The PDK used here is IHP SG13G2 with a modified .lib file: the timing, capacitance and power values were changed, while the .lef, .gds and wire RC files are unchanged. All results below are for the modified .lib, and differ from what the original PDK gives.

**src/rtl/serial_add_ctrl.sv**
```systemverilog
// Bit-serial adder sequencer: streams two WIDTH-bit operands LSB-first through an
// external combinational full adder, keeping the running carry in a register.
module serial_add_ctrl #(
  parameter int WIDTH = 8,
  parameter int CNT_W = 5
) (
  input  logic             clk,
  input  logic             rst,
  input  logic             start,
  input  logic [WIDTH-1:0] A,
  input  logic [WIDTH-1:0] B,
  input  logic             Cin,
  output logic             fa_a,
  output logic             fa_b,
  output logic             fa_c1,
  input  logic             fa_f,
  input  logic             fa_c2,
  output logic             busy,
  output logic             done,
  output logic [WIDTH-1:0] F,
  output logic             Cout,
  output logic             V
);

  typedef enum logic {IDLE = 1'b0, RUN = 1'b1} state_t;

  localparam logic [CNT_W-1:0] CNT_LAST = CNT_W'(WIDTH - 1);
  localparam logic [CNT_W-1:0] CNT_PEN  = CNT_W'(WIDTH - 2);

  state_t           state_q, state_d;
  logic [CNT_W-1:0] cnt_q, cnt_d;
  logic             carry_q, carry_d;
  logic             c_msb_q, c_msb_d;
  logic [WIDTH-1:0] a_sh_q, a_sh_d;
  logic [WIDTH-1:0] b_sh_q, b_sh_d;
  logic [WIDTH-1:0] s_sh_q, s_sh_d;
  logic [WIDTH-1:0] f_q, f_d;
  logic             cout_q, cout_d;
  logic             v_q, v_d;
  logic             done_q, done_d;

  always_ff @(posedge clk) begin
    if (rst) begin
      state_q <= IDLE;
      cnt_q   <= '0;
      carry_q <= 1'b0;
      c_msb_q <= 1'b0;
      a_sh_q  <= '0;
      b_sh_q  <= '0;
      s_sh_q  <= '0;
      f_q     <= '0;
      cout_q  <= 1'b0;
      v_q     <= 1'b0;
      done_q  <= 1'b0;
    end else begin
      state_q <= state_d;
      cnt_q   <= cnt_d;
      carry_q <= carry_d;
      c_msb_q <= c_msb_d;
      a_sh_q  <= a_sh_d;
      b_sh_q  <= b_sh_d;
      s_sh_q  <= s_sh_d;
      f_q     <= f_d;
      cout_q  <= cout_d;
      v_q     <= v_d;
      done_q  <= done_d;
    end
  end

  always_comb begin
    state_d = state_q;
    cnt_d   = cnt_q;
    carry_d = carry_q;
    c_msb_d = c_msb_q;
    a_sh_d  = a_sh_q;
    b_sh_d  = b_sh_q;
    s_sh_d  = s_sh_q;
    f_d     = f_q;
    cout_d  = cout_q;
    v_d     = v_q;
    done_d  = 1'b0;
    fa_a    = 1'b0;
    fa_b    = 1'b0;
    fa_c1   = 1'b0;
    case (state_q)
      IDLE: begin
        if (start) begin
          a_sh_d  = A;
          b_sh_d  = B;
          carry_d = Cin;
          cnt_d   = '0;
          s_sh_d  = '0;
          f_d     = '0;
          cout_d  = 1'b0;
          v_d     = 1'b0;
          state_d = RUN;
        end
      end
      RUN: begin
        // Adder loop stays combinational: register bits out, fa_f/fa_c2 back in.
        fa_a    = a_sh_q[0];
        fa_b    = b_sh_q[0];
        fa_c1   = carry_q;
        a_sh_d  = a_sh_q >> 1;
        b_sh_d  = b_sh_q >> 1;
        s_sh_d  = {fa_f, s_sh_q[WIDTH-1:1]};
        carry_d = fa_c2;
        cnt_d   = cnt_q + CNT_W'(1);
        if (cnt_q == CNT_PEN) c_msb_d = fa_c2;
        if (cnt_q == CNT_LAST) begin
          f_d     = {fa_f, s_sh_q[WIDTH-1:1]};
          cout_d  = fa_c2;
          v_d     = fa_c2 ^ c_msb_q;
          done_d  = 1'b1;
          state_d = IDLE;
        end
      end
      default: state_d = IDLE;
    endcase
  end

  assign busy = (state_q == RUN);
  assign done = done_q;
  assign F    = f_q;
  assign Cout = cout_q;
  assign V    = v_q;

endmodule

```
**config.mk**
```make
export PLATFORM = ihp-sg13g2
export DESIGN_NAME = serial_add_ctrl
export DESIGN_NICKNAME = d
export VERILOG_FILES = /design/src/rtl/serial_add_ctrl.sv
export SDC_FILE = /design/constraint.sdc
export NUM_CORES = 1
export LEC_CHECK = 0
export ABC_AREA = 0
export BUFFER_PORTS_ARGS = -buffer_cell sg13g2_buf_4
export CAP_MARGIN = 30
export CORE_MARGIN = 18
export CORE_UTILIZATION = 51
export DETAILED_ROUTE_END_ITERATION = 8
export LIB_FILES = /design/modified/sg13g2_stdcell_typ_1p20V_25C.lib
export PLACE_DENSITY = 0.78
export SLEW_MARGIN = 20
export SYNTH_ARGS = -nofsm -noshare
export SYNTH_HDL_FRONTEND = slang
export SYNTH_SLANG_ARGS = --single-unit
```
**constraint.sdc**
```tcl
create_clock -name clk -period 0.8 [get_ports clk]
set_input_delay 0.04 -clock clk [delete_from_list [all_inputs] [get_ports clk]]
set_output_delay 0.04 -clock clk [all_outputs]
set_load 0.005 [all_outputs]
```
**ihp-sg13g2_excerpts/config.mk**
```make
# From ihp-sg13g2/config.mk (excerpt)
# A value set with ?= is a default, which the design's own settings replace.
export DONT_USE_CELLS += \
sg13g2_lgcp_1 \
sg13g2_sighold \
sg13g2_slgcp_1 \
sg13g2_dfrbp_2
export CORE_MARGIN ?= 17.5
export PLACE_DENSITY ?= 0.65
export MIN_ROUTING_LAYER    ?= Metal2
export MAX_ROUTING_LAYER    ?= Metal5
```
**ihp-sg13g2_excerpts/tech.lef**
```lef
# From ihp-sg13g2/lef/sg13g2_tech.lef (excerpt)
LAYER Metal2
  TYPE ROUTING ;
  DIRECTION VERTICAL ;
  PITCH 0.48 ;
  WIDTH 0.20 ;
END Metal2
LAYER Metal3
  TYPE ROUTING ;
  DIRECTION HORIZONTAL ;
  PITCH 0.42 ;
  WIDTH 0.20 ;
END Metal3
LAYER Metal4
  TYPE ROUTING ;
  DIRECTION VERTICAL ;
  PITCH 0.48 ;
  WIDTH 0.20 ;
END Metal4
LAYER Metal5
  TYPE ROUTING ;
  DIRECTION HORIZONTAL ;
  PITCH 0.42 ;
  WIDTH 0.20 ;
END Metal5
# From ihp-sg13g2/lef/sg13g2_stdcell.lef (excerpt)
SITE CoreSite
  CLASS CORE ;
  SIZE 0.48 BY 3.78 ;
END CoreSite
```
**ihp-sg13g2_excerpts/setRC.tcl**
```tcl
# From ihp-sg13g2/setRC.tcl (excerpt)
# kohm/um and pF/um, for estimates until the routed wires are extracted.
set_layer_rc -layer Metal2 -resistance 2.53519E-03 -capacitance 1.69121E-04
set_layer_rc -layer Metal3 -resistance 1.54329E-03 -capacitance 1.82832E-04
set_layer_rc -layer Metal4 -resistance 6.31424E-04 -capacitance 1.66454E-04
set_layer_rc -layer Metal5 -resistance 6.84051E-04 -capacitance 8.57431E-05
set_wire_rc -signal -resistance 2.07259E-03 -capacitance 1.73072E-04
set_wire_rc -clock -resistance 2.48603E-03 -capacitance 1.44812E-04
```
**ihp-sg13g2_excerpts/modified/cells.lib**
```liberty
/* Modified .lib (not the original IHP SG13G2 values) */
/* Excerpt of the modified library that the flow read. It holds, for a selection of cell families,
   the type with the most instances after synthesis of run 1. Some cells of the worst setup path
   after layout of run 1 are included. Delay tables are given for some arcs of that path, cut to the
   rows and columns near its slews and loads. Further tables are examples, with their first few
   index points only. Everything else is left out. */
/* /design/modified/sg13g2_stdcell_typ_1p20V_25C.lib (modified) */
library (sg13g2_stdcell_typ_1p20V_25C) {
  delay_model : table_lookup;
  capacitive_load_unit (1,pf);
  leakage_power_unit : "1pW";
  time_unit : "1ns";
  voltage_unit : "1V";
  nom_voltage : 1.2;
  power_lut_template (POWER_7x7ds1) {
    variable_1 : input_transition_time;
    variable_2 : total_output_net_capacitance;
  }
  lu_table_template (TIMING_DELAY_7x7ds1) {
    variable_1 : input_net_transition;
    variable_2 : total_output_net_capacitance;
  }
  power_lut_template (passive_POWER_7x1ds1) {
    variable_1 : input_transition_time;
  }
  cell (sg13g2_a22oi_1) {
    area : 10.8486;
    cell_leakage_power : 247.18;
    pin (Y) {
      direction : "output";
      function : "!((A1*A2)+(B1*B2))";
      max_capacitance : 0.3;
      timing () {
        related_pin : "A1";
        timing_sense : negative_unate;
        timing_type : combinational;
        cell_rise (TIMING_DELAY_7x7ds1) {
          index_1 ("0.0186, 0.0966");
          index_2 ("0.001, 0.0234");
          values ( \
            "0.039475, 0.135452", \
            "0.0598804, 0.159765" \
          );
        }
      }
    }
    pin (A1) {
      direction : "input";
      capacitance : 0.0030105;
    }
    pin (A2) {
      direction : "input";
      capacitance : 0.00300282;
    }
    pin (B1) {
      direction : "input";
      capacitance : 0.00294673;
    }
    pin (B2) {
      direction : "input";
      capacitance : 0.00292493;
    }
  }
  cell (sg13g2_and2_1) {
    area : 9.072;
    cell_leakage_power : 121.097;
    pin (X) {
      direction : "output";
      function : "(A*B)";
      max_capacitance : 0.3;
      timing () {
        related_pin : "B";
        timing_sense : positive_unate;
        timing_type : combinational;
        cell_rise (TIMING_DELAY_7x7ds1) {
          index_1 ("0.0186, 0.0966, 0.174");
          index_2 ("0.001, 0.0234, 0.039");
          values ( \
            "0.0680298, 0.134119, 0.175965", \
            "0.0977107, 0.164557, 0.206458", \
            "0.117946, 0.185942, 0.227897" \
          );
        }
      }
    }
    pin (A) {
      direction : "input";
      capacitance : 0.00312735;
    }
    pin (B) {
      direction : "input";
      capacitance : 0.00311943;
    }
  }
  cell (sg13g2_buf_1) {
    area : 7.2576;
    cell_leakage_power : 124.658;
    pin (X) {
      direction : "output";
      function : "A";
      max_capacitance : 0.3;
    }
    pin (A) {
      direction : "input";
      capacitance : 0.002535;
    }
  }
  cell (sg13g2_buf_16) {
    area : 45.36;
    pin (X) {
      direction : "output";
      function : "A";
      max_capacitance : 4.8;
      timing () {
        related_pin : "A";
        timing_sense : positive_unate;
        timing_type : combinational;
        cell_rise (TIMING_DELAY_7x7ds1) {
          index_1 ("0.0186, 0.0966");
          index_2 ("0.001, 0.3744");
          values ( \
            "0.0486936, 0.11305", \
            "0.0814407, 0.146835" \
          );
        }
      }
    }
    pin (A) {
      direction : "input";
      capacitance : 0.0190959;
    }
  }
  cell (sg13g2_buf_4) {
    area : 14.5152;
    pin (X) {
      direction : "output";
      function : "A";
      max_capacitance : 1.2;
      timing () {
        related_pin : "A";
        timing_sense : positive_unate;
        timing_type : combinational;
        cell_rise (TIMING_DELAY_7x7ds1) {
          index_1 ("0.0186, 0.0966");
          index_2 ("0.001, 0.0936");
          values ( \
            "0.0616505, 0.127431", \
            "0.0979289, 0.164738" \
          );
        }
      }
    }
    pin (A) {
      direction : "input";
      capacitance : 0.00414641;
    }
  }
  cell (sg13g2_buf_8) {
    area : 23.5872;
    pin (X) {
      direction : "output";
      function : "A";
      max_capacitance : 2.4;
      timing () {
        related_pin : "A";
        timing_sense : positive_unate;
        timing_type : combinational;
        cell_rise (TIMING_DELAY_7x7ds1) {
          index_1 ("0.0186, 0.0966");
          index_2 ("0.001, 0.1872");
          values ( \
            "0.0486072, 0.111979", \
            "0.0815003, 0.145895" \
          );
        }
      }
    }
    pin (A) {
      direction : "input";
      capacitance : 0.00959367;
    }
  }
  cell (sg13g2_dfrbpq_1) {
    area : 48.9888;
    cell_leakage_power : 658.566;
    pin (Q) {
      direction : "output";
      function : "IQ";
      max_capacitance : 0.3;
    }
    pin (CLK) {
      direction : "input";
      capacitance : 0.00351749;
      internal_power () {
        rise_power (passive_POWER_7x1ds1) {
          index_1 ("0.0186, 0.0966");
          values ( \
            "0.015576, 0.0150313" \
          );
        }
      }
    }
    pin (D) {
      direction : "input";
      capacitance : 0.00180292;
    }
    pin (RESET_B) {
      direction : "input";
      capacitance : 0.00646006;
    }
    ff (IQ,IQN) {
      clear : "RESET_B'";
      clocked_on : "CLK";
      next_state : "D";
    }
  }
  cell (sg13g2_dfrbpq_2) {
    area : 50.8032;
    pin (Q) {
      direction : "output";
      function : "IQ";
      max_capacitance : 0.6;
      timing () {
        related_pin : "CLK";
        timing_sense : non_unate;
        timing_type : rising_edge;
        cell_rise (TIMING_DELAY_7x7ds1) {
          index_1 ("0.0186, 0.0966");
          index_2 ("0.001, 0.0468");
          values ( \
            "0.142357, 0.203358", \
            "0.174274, 0.235267" \
          );
        }
      }
    }
    pin (CLK) {
      direction : "input";
      capacitance : 0.00352941;
    }
    pin (D) {
      direction : "input";
      capacitance : 0.00180757;
    }
    pin (RESET_B) {
      direction : "input";
      capacitance : 0.00651601;
    }
    ff (IQ,IQN) {
      clear : "RESET_B'";
      clocked_on : "CLK";
      next_state : "D";
    }
  }
  cell (sg13g2_inv_1) {
    area : 5.4432;
    cell_leakage_power : 54.8128;
    pin (Y) {
      direction : "output";
      function : "!(A)";
      max_capacitance : 0.3;
      timing () {
        related_pin : "A";
        timing_sense : negative_unate;
        timing_type : combinational;
        cell_rise (TIMING_DELAY_7x7ds1) {
          index_1 ("0.0186, 0.0966, 0.174");
          index_2 ("0.001, 0.0234, 0.039");
          values ( \
            "0.0137783, 0.0568809, 0.0858518", \
            "0.0266884, 0.0853439, 0.115469", \
            "0.0331377, 0.10789, 0.141529" \
          );
        }
      }
    }
    pin (A) {
      direction : "input";
      capacitance : 0.00392841;
    }
  }
  cell (sg13g2_mux2_1) {
    area : 18.144;
    cell_leakage_power : 251.266;
    pin (X) {
      direction : "output";
      function : "(!S*A0)+(S*A1)";
      max_capacitance : 0.3;
      timing () {
        related_pin : "A0";
        timing_sense : positive_unate;
        timing_type : combinational;
        cell_rise (TIMING_DELAY_7x7ds1) {
          index_1 ("0.0186, 0.0966");
          index_2 ("0.001, 0.0234, 0.039");
          values ( \
            "0.0598771, 0.1134, 0.147043", \
            "0.0867929, 0.140568, 0.174284" \
          );
        }
      }
      internal_power () {
        related_pin : "S";
        rise_power (POWER_7x7ds1) {
          index_1 ("0.0186, 0.0966");
          index_2 ("0.001, 0.0234, 0.039");
          values ( \
            "0.0106198, 0.0110651, 0.0110973", \
            "0.010513, 0.0109357, 0.011004" \
          );
        }
      }
    }
    pin (A0) {
      direction : "input";
      capacitance : 0.00308641;
    }
    pin (A1) {
      direction : "input";
      capacitance : 0.00320192;
    }
    pin (S) {
      direction : "input";
      capacitance : 0.00560584;
    }
  }
  cell (sg13g2_nand2b_1) {
    area : 9.072;
    cell_leakage_power : 147.911;
    pin (Y) {
      direction : "output";
      function : "!(!A_N*B)";
      max_capacitance : 0.3;
      timing () {
        related_pin : "A_N";
        timing_sense : positive_unate;
        timing_type : combinational;
        cell_rise (TIMING_DELAY_7x7ds1) {
          index_1 ("0.0186, 0.0966");
          index_2 ("0.001, 0.0234, 0.039");
          values ( \
            "0.0593825, 0.134022, 0.183636", \
            "0.0974029, 0.172693, 0.22252" \
          );
        }
      }
    }
    pin (A_N) {
      direction : "input";
      capacitance : 0.00289241;
    }
    pin (B) {
      direction : "input";
      capacitance : 0.00390273;
    }
  }
  cell (sg13g2_nor2_1) {
    area : 7.2576;
    cell_leakage_power : 137.653;
    pin (Y) {
      direction : "output";
      function : "!(A+B)";
      max_capacitance : 0.3;
      timing () {
        related_pin : "A";
        timing_sense : negative_unate;
        timing_type : combinational;
        cell_rise (TIMING_DELAY_7x7ds1) {
          index_1 ("0.0186, 0.0966, 0.174");
          index_2 ("0.001, 0.0234");
          values ( \
            "0.0318804, 0.131417", \
            "0.0498641, 0.15507", \
            "0.0596357, 0.175709" \
          );
        }
      }
      internal_power () {
        related_pin : "B";
        rise_power (POWER_7x7ds1) {
          index_1 ("0.0186, 0.0966");
          index_2 ("0.001, 0.0234");
          values ( \
            "0.00322055, 0.00382292", \
            "0.00310027, 0.00345773" \
          );
        }
      }
    }
    pin (A) {
      direction : "input";
      capacitance : 0.00334475;
    }
    pin (B) {
      direction : "input";
      capacitance : 0.00321097;
    }
  }
  cell (sg13g2_o21ai_1) {
    area : 9.072;
    cell_leakage_power : 243.149;
    pin (Y) {
      direction : "output";
      function : "!((A1+A2)*B1)";
      max_capacitance : 0.3;
      timing () {
        related_pin : "A1";
        timing_sense : negative_unate;
        timing_type : combinational;
        cell_rise (TIMING_DELAY_7x7ds1) {
          index_1 ("0.0186, 0.0966, 0.174");
          index_2 ("0.001, 0.0234, 0.039");
          values ( \
            "0.0581521, 0.194555, 0.287956", \
            "0.082953, 0.222748, 0.316395", \
            "0.0990791, 0.246876, 0.340865" \
          );
        }
      }
    }
    pin (A1) {
      direction : "input";
      capacitance : 0.00394471;
    }
    pin (A2) {
      direction : "input";
      capacitance : 0.0039085;
    }
    pin (B1) {
      direction : "input";
      capacitance : 0.00375527;
    }
  }
  cell (sg13g2_tiehi) {
    area : 7.2576;
    cell_leakage_power : 77.2279;
    pin (L_HI) {
      direction : "output";
      function : "1";
    }
  }
  cell (sg13g2_xnor2_1) {
    area : 14.5152;
    cell_leakage_power : 257.092;
    pin (Y) {
      direction : "output";
      function : "!(A^B)";
      max_capacitance : 0.3;
      timing () {
        related_pin : "A";
        timing_sense : non_unate;
        timing_type : combinational;
        cell_rise (TIMING_DELAY_7x7ds1) {
          index_1 ("0.0186, 0.0966, 0.174");
          index_2 ("0.001, 0.0234");
          values ( \
            "0.0505884, 0.173366", \
            "0.0762022, 0.203282", \
            "0.0921139, 0.229121" \
          );
        }
      }
    }
    pin (A) {
      direction : "input";
      capacitance : 0.00601532;
    }
    pin (B) {
      direction : "input";
      capacitance : 0.00544449;
    }
  }
}
```
The following results are with the modified .lib, not the original.
### After elaboration in Yosys (flattened, before gate mapping)

Index checks and enable logic that the tools add are counted.

* register bits after elaboration: 43
* input bits: 22

* eq/ne operators: 4
* bitwise logic cells: 2
* add/sub/neg operators: 1
* mux-type cells: 24
* reduce and logical (&&, ||, !) cells: 3

Operators by type and width (number)
* 8-bit case mux with 2 select lines: 4
* 8-bit 2-to-1 mux: 4
* 5-bit by 3-bit == test with 1-bit output (second input constant): 2
* 1-bit 2-to-1 mux: 10
* 5-bit case mux with 2 select lines: 1
* 1-bit case mux with 2 select lines: 4
* 5-bit by 1-bit adder with 5-bit output (second input constant): 1
* 5-bit 2-to-1 mux: 1
* 2-bit AND reduction: 2
* 2-bit by 1-bit inequality test with 1-bit output (second input constant): 1
* 2-bit inequality test (second input constant): 1
* 2-bit OR reduction: 1
* 1-bit inverter: 1
* 1-bit bitwise XOR: 1

### Logic depth before layout (Yosys ltp)

Gate-level depths: netlist of run 1.

* word-level depth: 3
* depth in mapped cells: 5
* gate-level depth less buffers: 3

### Least setup slack after synthesis of run 1

Ideal clock, no wire load.

* path type: reg-to-reg
* start point: register cnt_q[0]
* end point: register cout_q, in the netlist Cout
* arrival time: 766 ps
* clock period less this slack: 865 ps
* stages on the path, launching flop included: 5
* path slack: -65 ps
* required time: 701 ps
* cells stage by stage: dfrbpq_1 > and2_2 > nand4_1 > buf_4 > mux2_1

* cells in the longest elaborated chain, start to end: 3

Ends and longest elaborated chain
* start: declaration: RTL line 31 `logic [CNT_W-1:0] cnt_q, cnt_d;`
* start signal: assignment: RTL line 57 `cnt_q <= cnt_d;`
* 5-bit by 3-bit == test with 1-bit output: RTL line 110 `if (cnt_q == CNT_LAST) begin`
* 2-bit by 1-bit inequality test with 1-bit output (no line)
* 2-bit AND reduction (no line)
* end signal: assignment: RTL line 64 `cout_q <= cout_d;`
* end: declaration: RTL line 38 `logic cout_q, cout_d;`

Every way passes these cells.
A chain may end at the register's enable or synchronous reset.

### Worst setup path after layout of run 1

* start point: register state_q, in the netlist busy
* end point: output fa_a

* cells in the longest elaborated chain, start to end: 1

Ends and longest elaborated chain
* start: declaration: RTL line 30 `state_t state_q, state_d;`
* start signal: assignment: RTL line 56 `state_q <= state_d;`
* 1-bit 2-to-1 mux: RTL line 85 `case (state_q)`
* end: declaration: RTL line 13 `output logic fa_a,`

Every way passes these cells.

### Use of the excerpt's cells after synthesis of run 1

Cells by type
* dfrbpq_1: number 42, total area 2057.5 um^2
* nor2_1: number 29, total area 210.5 um^2
* mux2_1: number 26, total area 471.7 um^2
* nand2b_1: number 17, total area 154.2 um^2
* o21ai_1: number 16, total area 145.2 um^2
* buf_1: number 12, total area 87.1 um^2
* inv_1: number 12, total area 65.3 um^2
* a22oi_1: number 7, total area 75.9 um^2
* and2_1: number 6, total area 54.4 um^2
* buf_4: number 1, total area 14.5 um^2
* xnor2_1: number 1, total area 14.5 um^2
* tiehi: number 1, total area 7.3 um^2
* other types (9): number 52, total area 502.6 um^2
* all cells: number 222, total area 3860.8 um^2

### Worst setup path after layout of run 1, arc by arc

Loads are pin plus wire capacitance. Wire resistance can move a delay away from a plain table lookup.

* path type: reg-to-output
* clock arrival at the launching flip-flop: 0.2037 ns

Arcs
* dfrbpq_2: timing arc CLK->Q, edge in and out rise->rise, input wire delay 0.0000 ns, input transition 0.0427 ns, fanout 2, load 0.0158 pF, cell delay 0.1718 ns, arrival at the output 0.3755 ns
* buf_8: timing arc A->X, edge in and out rise->rise, input wire delay 0.0002 ns, input transition 0.0383 ns, fanout 6, load 0.0451 pF, cell delay 0.0718 ns, arrival at the output 0.4475 ns
* buf_16: timing arc A->X, edge in and out rise->rise, input wire delay 0.0004 ns, input transition 0.0306 ns, fanout 7, load 0.0710 pF, cell delay 0.0655 ns, arrival at the output 0.5134 ns
* buf_16: timing arc A->X, edge in and out rise->rise, input wire delay 0.0006 ns, input transition 0.0269 ns, fanout 6, load 0.0301 pF, cell delay 0.0571 ns, arrival at the output 0.5711 ns
* and2_1: timing arc B->X, edge in and out rise->rise, input wire delay 0.0005 ns, input transition 0.0188 ns, fanout 1, load 0.0056 pF, cell delay 0.0815 ns, arrival at the output 0.6531 ns
* buf_4: timing arc A->X, edge in and out rise->rise, input wire delay 0.0000 ns, input transition 0.0343 ns, fanout 1, load 0.0071 pF, cell delay 0.0733 ns, arrival at the output 0.7264 ns

* arrival time: 0.7265 ns
* required time: 0.7600 ns
* path slack: 0.0335 ns

The following results are with the modified .lib, not the original.
==> summary.txt, run 1 <==
Worst setup path
  • Max incr delay on CP: 0.17 ns
  • CP arrival: 0.73 ns
  • CP bufs+invs: 4
  • Critical Path RT: 0.76 ns
  • CP cell instances: buf_8, buf_16, buf_16, and2_1, buf_4
  • Crit Path Class: register to output port
  • CP endpoint kind: output port
  • Critical path's most frequent cell: buf_16
  • Slowest CP cell: dfrbpq_2
  • Maximum fanout along the worst path: 7
  • Crit path max-delay family: buffers and inverters
  • Startpoint Class: register

Power and ir drop
  • Cell area power density: 1120 mW/mm2
  • LEAKAGE: 196 nW
  • Peak VDD IR: 19.2 mV

CTS
  • Clock latency on the worst-skew pair: 0.21 ns
  • CTS Root Cell: buf_4
  • TritonCTS clock tree: built
  • Inserted Clock Buffers: 9
  • Clk slew on worst S/H paths: 0.04 ns
  • H-Tree Depth: 3
  • Clock sink count: 42
  • CTS max path bufs: 2

GRT
  • Vias in the first global route: 1746
  • First-pass GRT wire length: 10.4 mm
  • Grt ovf: 0
  • Initial antenna violation count: 0
  • Largest net degree at the start of global routing: 9
  • GRT Overall Usage: 6.27%

Cells and area
  • ANT cells: 0
  • Final Cell Area: 0.00527 mm2
  • Share of cells above drive strength 1: 20.8%
  • Final Net Count: 360
  • Area growth syn-to-layout: 36.5%

Detailed routing
  • Vias post-DR: 1705
  • Detail Route Antenna Nets: 0
  • DR top layer: Metal4
  • Vias per cell: 4.99
  • DRC viols: 0
  • Metal4 WL post-DR: 121 um
  • First-pass DRT Iterations: 4
  • Metal3 WL: 2.66 mm
  • Metal2 Wirelength: 3.98 mm
  • Routed WL: 6.77 mm
  • Mean routed wirelength per cell: 19.8 um
  • Initial DRC Count: 79

Timing
  • Final setup fails: 0
  • Min Tclk post-route: 0.767 ns
  • Max-fanout violation count: 0
  • Worst slew pin tran: 0.156 ns
  • Slew Limit Fails: 0
  • Final setup margin: 0.0335 ns
  • Max transition margin: 93.8%
  • RSZ-0062 raised after global routing: yes
  • Final clock skew: 0.00441 ns
  • Max Fclk: 1.30 GHz
  • Final period util: 95.8%
  • Fin. Hold Viols: 0

Die
  • Rows: 22
  • Chip height: 123 um
  • Die Wd: 123 um
  • Die area: 0.0151 mm2
  • Std-Cell Core Area: 0.00719 mm2
  • Io pins: 37
  • Well-Tap Cells: 0
  • Starting Density: 53.7%

Run
  • Max_cap viols: 0

Synth
  • Post-synthesis cell type count: 21
  • Synthesis warning total: 1
  • Count of state elements after synthesis: 42
  • Sequential area share after synthesis: 53.3%
  • Synthesized cell area: 0.00386 mm2
  • Post-Syn Instances: 222
  • Yosys top cell area share: 53.3%
  • Synth area leaders: dfrbpq_1 53%, mux2_1 12%, nor2_1 5.5%
  • Synth Area per Inst: 17.4 um2
  • Synth area leader: dfrbpq_1

Placement
  • DP Worst Slack: -0.0562 ns
  • Post-DP Area: 0.00484 mm2
  • HPWL after DPL: 5.07 mm
  • GPL Wtd Cong: 0.487
  • Port Buf Inserts: 36

Run status
  • Status: complete, no violations

Min path
  • Hold Crit Class: primary input to register
[final timing paths]
check | endpoint | slack (ns) | depth (start not counted) | from
max | fa_a | 0.03 | 5 | busy
min reg2reg | b_sh_q[7] | 0.25 | 2 | b_sh_q[7]
max reg2reg | F[4] | 0.04 | 6 | busy
min | b_sh_q[7] | 0.03 | 4 | B[7]
[cell usage in the layout (no fill, tap or decap), drive strengths merged, types with 3 or more instances in the layout]
| cell type | count |
|---|---|
| nor2b | 19 |
| nand2 | 3 |
| tiehi | 42 |
| a21oi | 5 |
| inv | 18 |
| o21ai | 16 |
| nand4 | 4 |
| buf | 88 |
| a22oi | 7 |
| and2 | 7 |
| nor2 | 29 |
| dfrbpq | 42 |
| nand2b | 17 |
| nor3 | 14 |
| mux2 | 28 |
[worst reg2reg max path, stage delays in order (launching register included)]
cell and delay (ns):
dfrbpq_2 0.17, buf_8 0.07, buf_4 0.10, nor2b_1 0.04
buf_2 0.11, nor3_1 0.09, mux2_1 0.09
[per-stage QoR]
stage | total power, mW | instances | TNS (ns) | hold slack, ns | utilization, %
floorplan | 4.47 | 263 | -0.399 | 0.144 | -
global placement | 4.63 | 320 | -0.0608 | 0.213 | 67.3
detailed placement | 4.64 | 320 | -0.567 | 0.218 | 67.3
CTS | 5.87 | 337 | 0 | 0.0251 | 71.0
global route | 6.07 | 342 | -0.0721 | 0.00873 | 73.3
finish | 5.91 | 342 | 0 | 0.0319 | 73.3
[logic make-up after synthesis]
family	synth area share (%)
buf+inv	5.03
mux	13.3
simple gates	20.6
compound gates	6.90
flops	53.3
xor+xnor	0.752
other cells	0.188
[layout make-up]
| cell class | count | area [um2] |
|---|---|---|
| Sequential cell | 42 | 2060 |
| Fill cell | 348 | 1920 |
| Multi-Input combinational cell | 151 | 1630 |
| Timing Repair Buffer | 80 | 1040 |
| Tie cell | 42 | 305 |
| Clock buffer | 9 | 131 |
| Inverter | 12 | 65.3 |
| Clock inverter | 6 | 32.7 |
[routing by layer]
| metal | vias up | global-route usage, % |
|---|---|---|
| Metal1 | 965 | - |
| Metal4 | 0 | 0 |
| Metal2 | 717 | 16.7 |
| Metal3 | 23 | 9.30 |
| Metal5 | - | 0 |
[sequential cells by signal (all words and copies together) (netlist names)]
register  count
s_sh_q        7
carry_q       1
Cout          1
F             8
c_msb_q       1
b_sh_q        8
cnt_q         5
a_sh_q        8
V             1
done          1
busy          1
[report_power, final]
| part | internal (mW) | switching (mW) |
|---|---|---|
| registers | 4.13 | 0.0281 |
| logic | 0.335 | 0.207 |
| clock network | 0.645 | 0.568 |
| total | 5.11 | 0.803 |
[synthesized netlist by cell type, drive strengths merged]
cell / n
mux2: 28
tiehi: 1
nor2: 29
a22oi: 7
buf: 16
o21ai: 16
inv: 12
a21oi: 5
nor2b: 19
nand4: 4
xnor2: 1
nor3: 14
dfrbpq: 42
and2: 7
nand2: 3
xor2: 1
nand2b: 17
[what timing repair did]
item                                    in CTS  in global routing
endpoints found under the setup margin      33                 17
setup buffers                                1                  5
gates resized for setup                     14                 15
endpoints found under the hold margin        1                  0
pin swaps                                    1                  3
hold buffers                                 1                  0
(Power assumes the default switching activity.)
==> run 2, diff against run 1 <==
- CORE_MARGIN: 18 -> default
The following results are with the modified .lib, not the original.
==> run 2 against run 1 <==
  * Power is 0.13% higher
  * Critical path type unchanged
  * Global-route usage is 0.37 points higher
  * Largest cell class unchanged
  * The run now ends with setup timing unresolved
  * Register-to-register slack worse by 0.04 ns
  * Core utilization is 0.58 points lower
  * Non-clock buffer count stayed put
  * Clock power hardly changed
  * Setup slack worse by 0.050 ns
  * Hold slack worse by 0.0015 ns
  * Sequential share of layout area is 0.28 points higher
  * Via count is 1.3% higher
  * Sequential cell count stayed put
  * Combinational power hardly changed
==> summary.txt, run 2 (synthesized netlist as in run 1, its figures left out) <==
Run status
  • Status: finished, violations left
  • Failing checks: setup timing

Placement
  • Port Buf Inserts: 36 (unchanged)
  • HPWL after DPL: 5.06 mm (-0.21%)
  • GPL Wtd Cong: 0.488 (+0.14%)
  • DP Worst Slack: -0.00651 ns (+0.0497 ns)

GRT
  • Vias in the first global route: 1830 (+4.8%)
  • First-pass GRT wire length: 10.8 mm (+3.7%)
  • Initial antenna violation count: 0 (unchanged)
  • Largest net degree at the start of global routing: 9 (unchanged)
  • Grt ovf: 0 (unchanged)
  • GRT Overall Usage: 6.64% (+0.37 points)

Timing
  • Final clock skew: 0.00453 ns (+0.000120 ns)
  • Worst slew pin tran: 0.164 ns (+0.00809 ns)
  • Max Fclk: 1.22 GHz (-6.1%)
  • Setup TNS: -0.0342 ns (-0.0342 ns)
  • Final setup margin: -0.0167 ns (-0.0501 ns)
  • Max-fanout violation count: 0 (unchanged)
  • RSZ-0062 raised after global routing: yes
  • Max transition margin: 93.5% (-0.32 points)
  • WHS: 0.0303 ns (-0.00154 ns)
  • Final period util: 102% (+6.3 points)
  • Fin. Hold Viols: 0 (unchanged)
  • Min Tclk post-route: 0.817 ns (+0.0501 ns)
  • Slew Limit Fails: 0 (unchanged)
  • Final setup fails: 3 (+3)

Power and ir drop
  • Reg power frac: 70.2% (about the same)
  • Combinational share of power: 9.1% (about the same)
  • Clk pwr share: 20.7% (+0.2 points)
  • Net switching power: 815 uW (+1.5%)
  • Switching part of the total power: 13.8% (+0.19 points)
  • LEAKAGE: 202 nW (+3.2%)
  • Peak VDD IR: 17.7 mV (-7.6%)
  • Cell area power density: 1130 mW/mm2 (+0.93%)
  • Total internal power: 5.10 mW (about the same)
  • Power Total: 5.92 mW (+0.13%)

Detailed routing
  • Vias per cell: 5.05 (+1.3%)
  • Initial DRC Count: 81 (+2.5%)
  • Routed WL: 6.75 mm (-0.21%)
  • Mean routed wirelength per cell: 19.7 um (-0.21%)
  • Detail Route Antenna Nets: 0 (unchanged)
  • Vias post-DR: 1728 (+1.3%)
  • First-pass DRT Iterations: 4 (unchanged)
  • DRC viols: 0 (unchanged)

Die
  • Chip height: 122 um (-0.81%)
  • Std-Cell Core Area: 0.00719 mm2 (unchanged)
  • Starting Density: 53.7% (unchanged)
  • Io pins: 37 (unchanged)
  • Well-Tap Cells: 0 (unchanged)
  • Rows: 22 (unchanged)
  • Die Wd: 122 um (-0.81%)
  • Die area: 0.0149 mm2 (-1.6%)

Cells and area
  • Area growth syn-to-layout: 35.4%
  • Share of cells above drive strength 1: 21.3% (+0.58 points)
  • Most frequent cells in the layout: 46 x buf_4, 42 x tiehi, 40 x dfrbpq_1
  • ANT cells: 0 (unchanged)
  • Final Net Count: 360 (unchanged)
  • Most common cell after layout, fill and taps aside: buf_4

Worst setup path
  • Maximum fanout along the worst path: 4 (-3)
  • CP arrival: 0.78 ns (+0.05 ns)
  • CP endpoint kind: output port
  • Crit Path Class: register to output port
  • R2R Setup Slk: 0 ns (-0.04 ns)
  • Critical Path RT: 0.76 ns (about the same)
  • Startpoint Class: register

CTS
  • Clock latency on the worst-skew pair: 0.20 ns (about the same)
  • H-Tree Depth: 3 (unchanged)
  • Clock sink count: 42 (unchanged)
  • TritonCTS clock tree: built
  • Inserted Clock Buffers: 9 (unchanged)
  • Clk slew on worst S/H paths: 0.05 ns (about the same)
  • CTS Root Cell: buf_4
  • CTS max path bufs: 2 (unchanged)

Min path
  • Hold Crit Class: primary input to register

Run
  • Max_cap viols: 0 (unchanged)
run 2: cell types whose count changed in the layout (fill, tap and decap cells not counted):
| cell | before | now |
|---|---|---|
| dfrbpq_1 | 39 | 40 |
| nor3_2 | 3 | 1 |
| buf_2 | 7 | 12 |
| buf_16 | 3 | 1 |
| buf_1 | 28 | 23 |
| buf_8 | 3 | 6 |
| buf_4 | 47 | 46 |
| dfrbpq_2 | 3 | 2 |
| nor3_1 | 11 | 13 |
run 2: area by class of cell:
| cell class | instances | area (um2) |
|---|---|---|
| clock buffer | 9 | 131 |
| clock inverter | 6 | 32.7 |
| fill | 341 | 1960 |
| inverter | 12 | 65.3 |
| multi-input combinational | 151 | 1620 |
| sequential | 42 | 2060 |
| tie | 42 | 305 |
| timing repair buffer | 80 | 1020 |
run 2: what timing repair did:
action	CTS	global route
setup buffers	5	2
endpoints found under the hold margin	1	0
endpoints found under the setup margin	14	30
gates resized for setup	19	12
pin swaps	2	4
cloned	0	0
hold buffers	1	0
run 2: final timing paths:
| path | from | end | cells after the start |
|---|---|---|---|
| min reg2reg | b_sh_q[7] | b_sh_q[7] | 2 |
| max | busy | fa_c1 | 6 |
| min | B[7] | b_sh_q[7] | 4 |
| max reg2reg | busy | Cout | 6 |
run 2: metal layers:
metal | global-route usage, % | vias up | wire, um
Metal1 | - | 963 | -
Metal4 | 0 | 0 | 210
Metal5 | 0 | - | 0
Metal2 | 17.6 | 730 | 3770
Metal3 | 9.88 | 35 | 2770
run 2: worst max-delay path, stage by stage (launching register included):
cell and delay (ns):
dfrbpq_2 0.17, buf_2 0.07, buf_8 0.07, buf_16 0.06, buf_8 0.05, and2_1 0.08
buf_4 0.07
run 2: per-stage QoR:
step | utilization, % | std cells | instance area, um2
after floorplan | - | 263 | 4160
after global placement | 67.2 | 319 | 4830
after detailed placement | 67.2 | 319 | 4830
after CTS | 71.8 | 340 | 5160
after global routing | 72.8 | 342 | 5230
final | 72.8 | 342 | 5230
run 2: power groups by stage:
stage               combinational (mW)  clock (mW)  sequential (mW)
finish                           0.540        1.23             4.15
CTS                              0.504        1.24             4.15
global placement                 0.433           0             4.20
floorplan                        0.274           0             4.19
global route                     0.585        1.35             4.15
detailed placement               0.439           0             4.20
==> run 3, diff against run 2 <==
- BUFFER_PORTS_ARGS: -buffer_cell sg13g2_buf_4 -> default
- CORE_UTILIZATION: 51 -> 55
- DONT_BUFFER_PORTS: default -> 1
- PLACE_DENSITY: 0.78 -> 0.76
The following results are with the modified .lib, not the original.
==> run 3 against run 2 <==
  * The run ends with hold timing unresolved
  * Core utilization is 3.8 points lower
  * Critical path depth is 2 lower
  * Power is 3.4% lower
  * Sequential share of layout area is 5.7 points higher
  * Die area is 5.2% lower
  * Sequential power hardly changed
  * Register-to-register slack hardly changed
  * Hold slack worse by 0.14 ns
  * Count of clock-buffer cells in the layout stayed put
  * First-iteration DRC count is 32% higher
  * Sequential cell count stayed put
  * Via count is 10% lower
  * Critical path type is now register to register
==> summary.txt, run 3 (synthesized netlist as in run 1, its figures left out) <==
GRT
  • GRT Overall Usage: 6.43% (-0.20 points)
  • Vias in the first global route: 1599 (-13%)
  • Initial antenna violation count: 0 (unchanged)
  • Largest net degree at the start of global routing: 54 (+45)
  • First-pass GRT wire length: 9.93 mm (-8.1%)
  • Grt ovf: 0 (unchanged)

Run
  • Max_cap viols: 0 (unchanged)

Timing
  • Final clock skew: 0.00551 ns (+0.000985 ns)
  • Min Tclk post-route: 0.788 ns (-0.0288 ns)
  • Worst slew pin tran: 0.149 ns (-0.0153 ns)
  • Max Fclk: 1.27 GHz (+3.7%)
  • Fin. Hold Viols: 41 (+41)
  • Max-fanout violation count: 0 (unchanged)
  • Setup TNS: 0 ns (+0.0342 ns)
  • Final setup fails: 0 (-3)
  • Final setup margin: 0.0121 ns (+0.0288 ns)
  • Max transition margin: 94.1% (+0.61 points)
  • RSZ-0062 raised after global routing: yes
  • Final period util: 98.5% (-3.6 points)
  • Slew Limit Fails: 0 (unchanged)
  • WHS: -0.108 ns (-0.139 ns)

Die
  • Std-Cell Core Area: 0.00663 mm2 (-7.7%)
  • Starting Density: 58.2% (+4.5 points)
  • Well-Tap Cells: 0 (unchanged)
  • Die Wd: 119 um (-2.6%)
  • Io pins: 37 (unchanged)
  • Die area: 0.0141 mm2 (-5.2%)
  • Chip height: 119 um (-2.6%)
  • Rows: 21 (-4.5%)

Detailed routing
  • Routed WL: 6.16 mm (-8.8%)
  • Initial DRC Count: 107 (+32%)
  • Vias post-DR: 1549 (-10%)
  • Detail Route Antenna Nets: 0 (unchanged)
  • DRC viols: 0 (unchanged)
  • First-pass DRT Iterations: 4 (unchanged)
  • Vias per cell: 5.34 (+5.7%)
  • Mean routed wirelength per cell: 21.2 um (+7.6%)

Placement
  • Post-DP Area: 0.00418 mm2 (-13%)
  • HPWL after DPL: 4.37 mm (-14%)
  • GPL Wtd Cong: 0.479 (-1.8%)
  • Placed cell count: 264 (-17%)
  • Port Buf Inserts: 0 (-100%)
  • DP Worst Slack: -0.00711 ns (-0.000596 ns)

CTS
  • CTS Root Cell: buf_4
  • Clock sink count: 42 (unchanged)
  • Inserted Clock Buffers: 9 (unchanged)
  • Clk slew on worst S/H paths: 0.04 ns (about the same)
  • TritonCTS clock tree: built
  • Clock latency on the worst-skew pair: 0.20 ns (about the same)
  • Hold Buf Count CTS: 10 (+9)
  • CTS max path bufs: 2 (unchanged)
  • H-Tree Depth: 3 (unchanged)

Cells and area
  • Area growth syn-to-layout: 18.4%
  • Share of cells above drive strength 1: 9.31% (-12 points)
  • Most frequent cells in the layout: 42 x tiehi, 38 x dfrbpq_1, 28 x nor2_1
  • Most common cell after layout, fill and taps aside: tiehi
  • Final Cell Area: 0.00457 mm2 (-13%)
  • Final Net Count: 308 (-14%)
  • ANT cells: 0 (unchanged)
  • Fin util: 69.0% (-3.8 points)
  • Non-Filler Instances: 290 (-15%)

Power and ir drop
  • Switching part of the total power: 13.1% (-0.72 points)
  • LEAKAGE: 199 nW (-1.5%)
  • Net switching power: 746 uW (-8.5%)
  • Clk pwr share: 21.2% (+0.5 points)
  • Cell area power density: 1250 mW/mm2 (+10%)
  • Combinational share of power: 6.1% (-3.0 points)
  • Peak VDD IR: 8.22 mV (-54%)
  • Reg power frac: 72.7% (+2.5 points)
  • Total internal power: 4.97 mW (-2.6%)

Worst setup path
  • Crit Path Class: register to register
  • Crit path max-delay family: simple AND/OR/NAND/NOR gates
  • Max incr delay on CP: 0.17 ns (about the same)
  • Startpoint Class: register
  • CP bufs+invs: 1 (-4)
  • CP cell instances: and2_2, nand4_1, buf_2, mux2_1
  • Slowest CP cell: dfrbpq_2
  • CP endpoint kind: register
  • Maximum fanout along the worst path: 6 (+2)
  • Critical Path RT: 0.91 ns (+0.15 ns)
  • CP arrival: 0.89 ns (+0.11 ns)

Run status
  • Failing checks: hold timing
  • Status: finished, violations left

Min path
  • Hold Crit Class: primary input to register
[run 3: layer usage]
layer / wire length, um / up-vias / GRT usage (%)
Metal1: - / 862 / -
Metal2: 3570 / 671 / 17.3
Metal3: 2540 / 13 / 9.39
Metal4: 33 / 3 / 0
Metal5: 13 / - / 0
[run 3: per-stage QoR]
step | hold WS (ns) | power (mW)
4_1_cts | -0.105 | 5.72
3_5_place_dp | 0.107 | 4.50
2_1_floorplan | 0.144 | 4.47
5_1_grt | -0.116 | 5.86
6_report | -0.108 | 5.72
3_3_place_gp | 0.105 | 4.49
[run 3: path summary, 6_finish.rpt]
check | startpoint | endpoint | slack [ns] | cells past startpoint
worst min-delay path | rst | cnt_q[1] | -0.11 | 1
worst max-delay path | busy | V | 0.01 | 4
worst max register to register | busy | V | 0.01 | 4
worst min register to register | b_sh_q[7] | b_sh_q[7] | 0.26 | 2
[run 3: what timing repair did]
| action | in CTS | in global routing |
|---|---|---|
| resized for setup | 7 | 7 |
| setup buffers | 1 | 0 |
| endpoints found under the setup margin | 16 | 18 |
| cloned | 0 | 0 |
| hold endpoints to repair | 42 | 36 |
| pin swaps | 2 | 2 |
[run 3: layout make-up]
cell class	instances	area, um2
inverter	12	65.3
multi-input combinational	151	1610
sequential	42	2060
fill	315	2060
tie	42	305
timing repair buffer	28	365
clock buffer	9	131
clock inverter	6	32.7
[run 3: power groups by stage]
stage          clock (mW)  sequential, mW  combinational, mW
4_1_cts              1.23            4.16              0.332
5_1_grt              1.32            4.16              0.377
3_5_place_dp            0            4.20              0.293
2_1_floorplan           0            4.19              0.274
6_report             1.21            4.16              0.348
3_3_place_gp            0            4.20              0.286
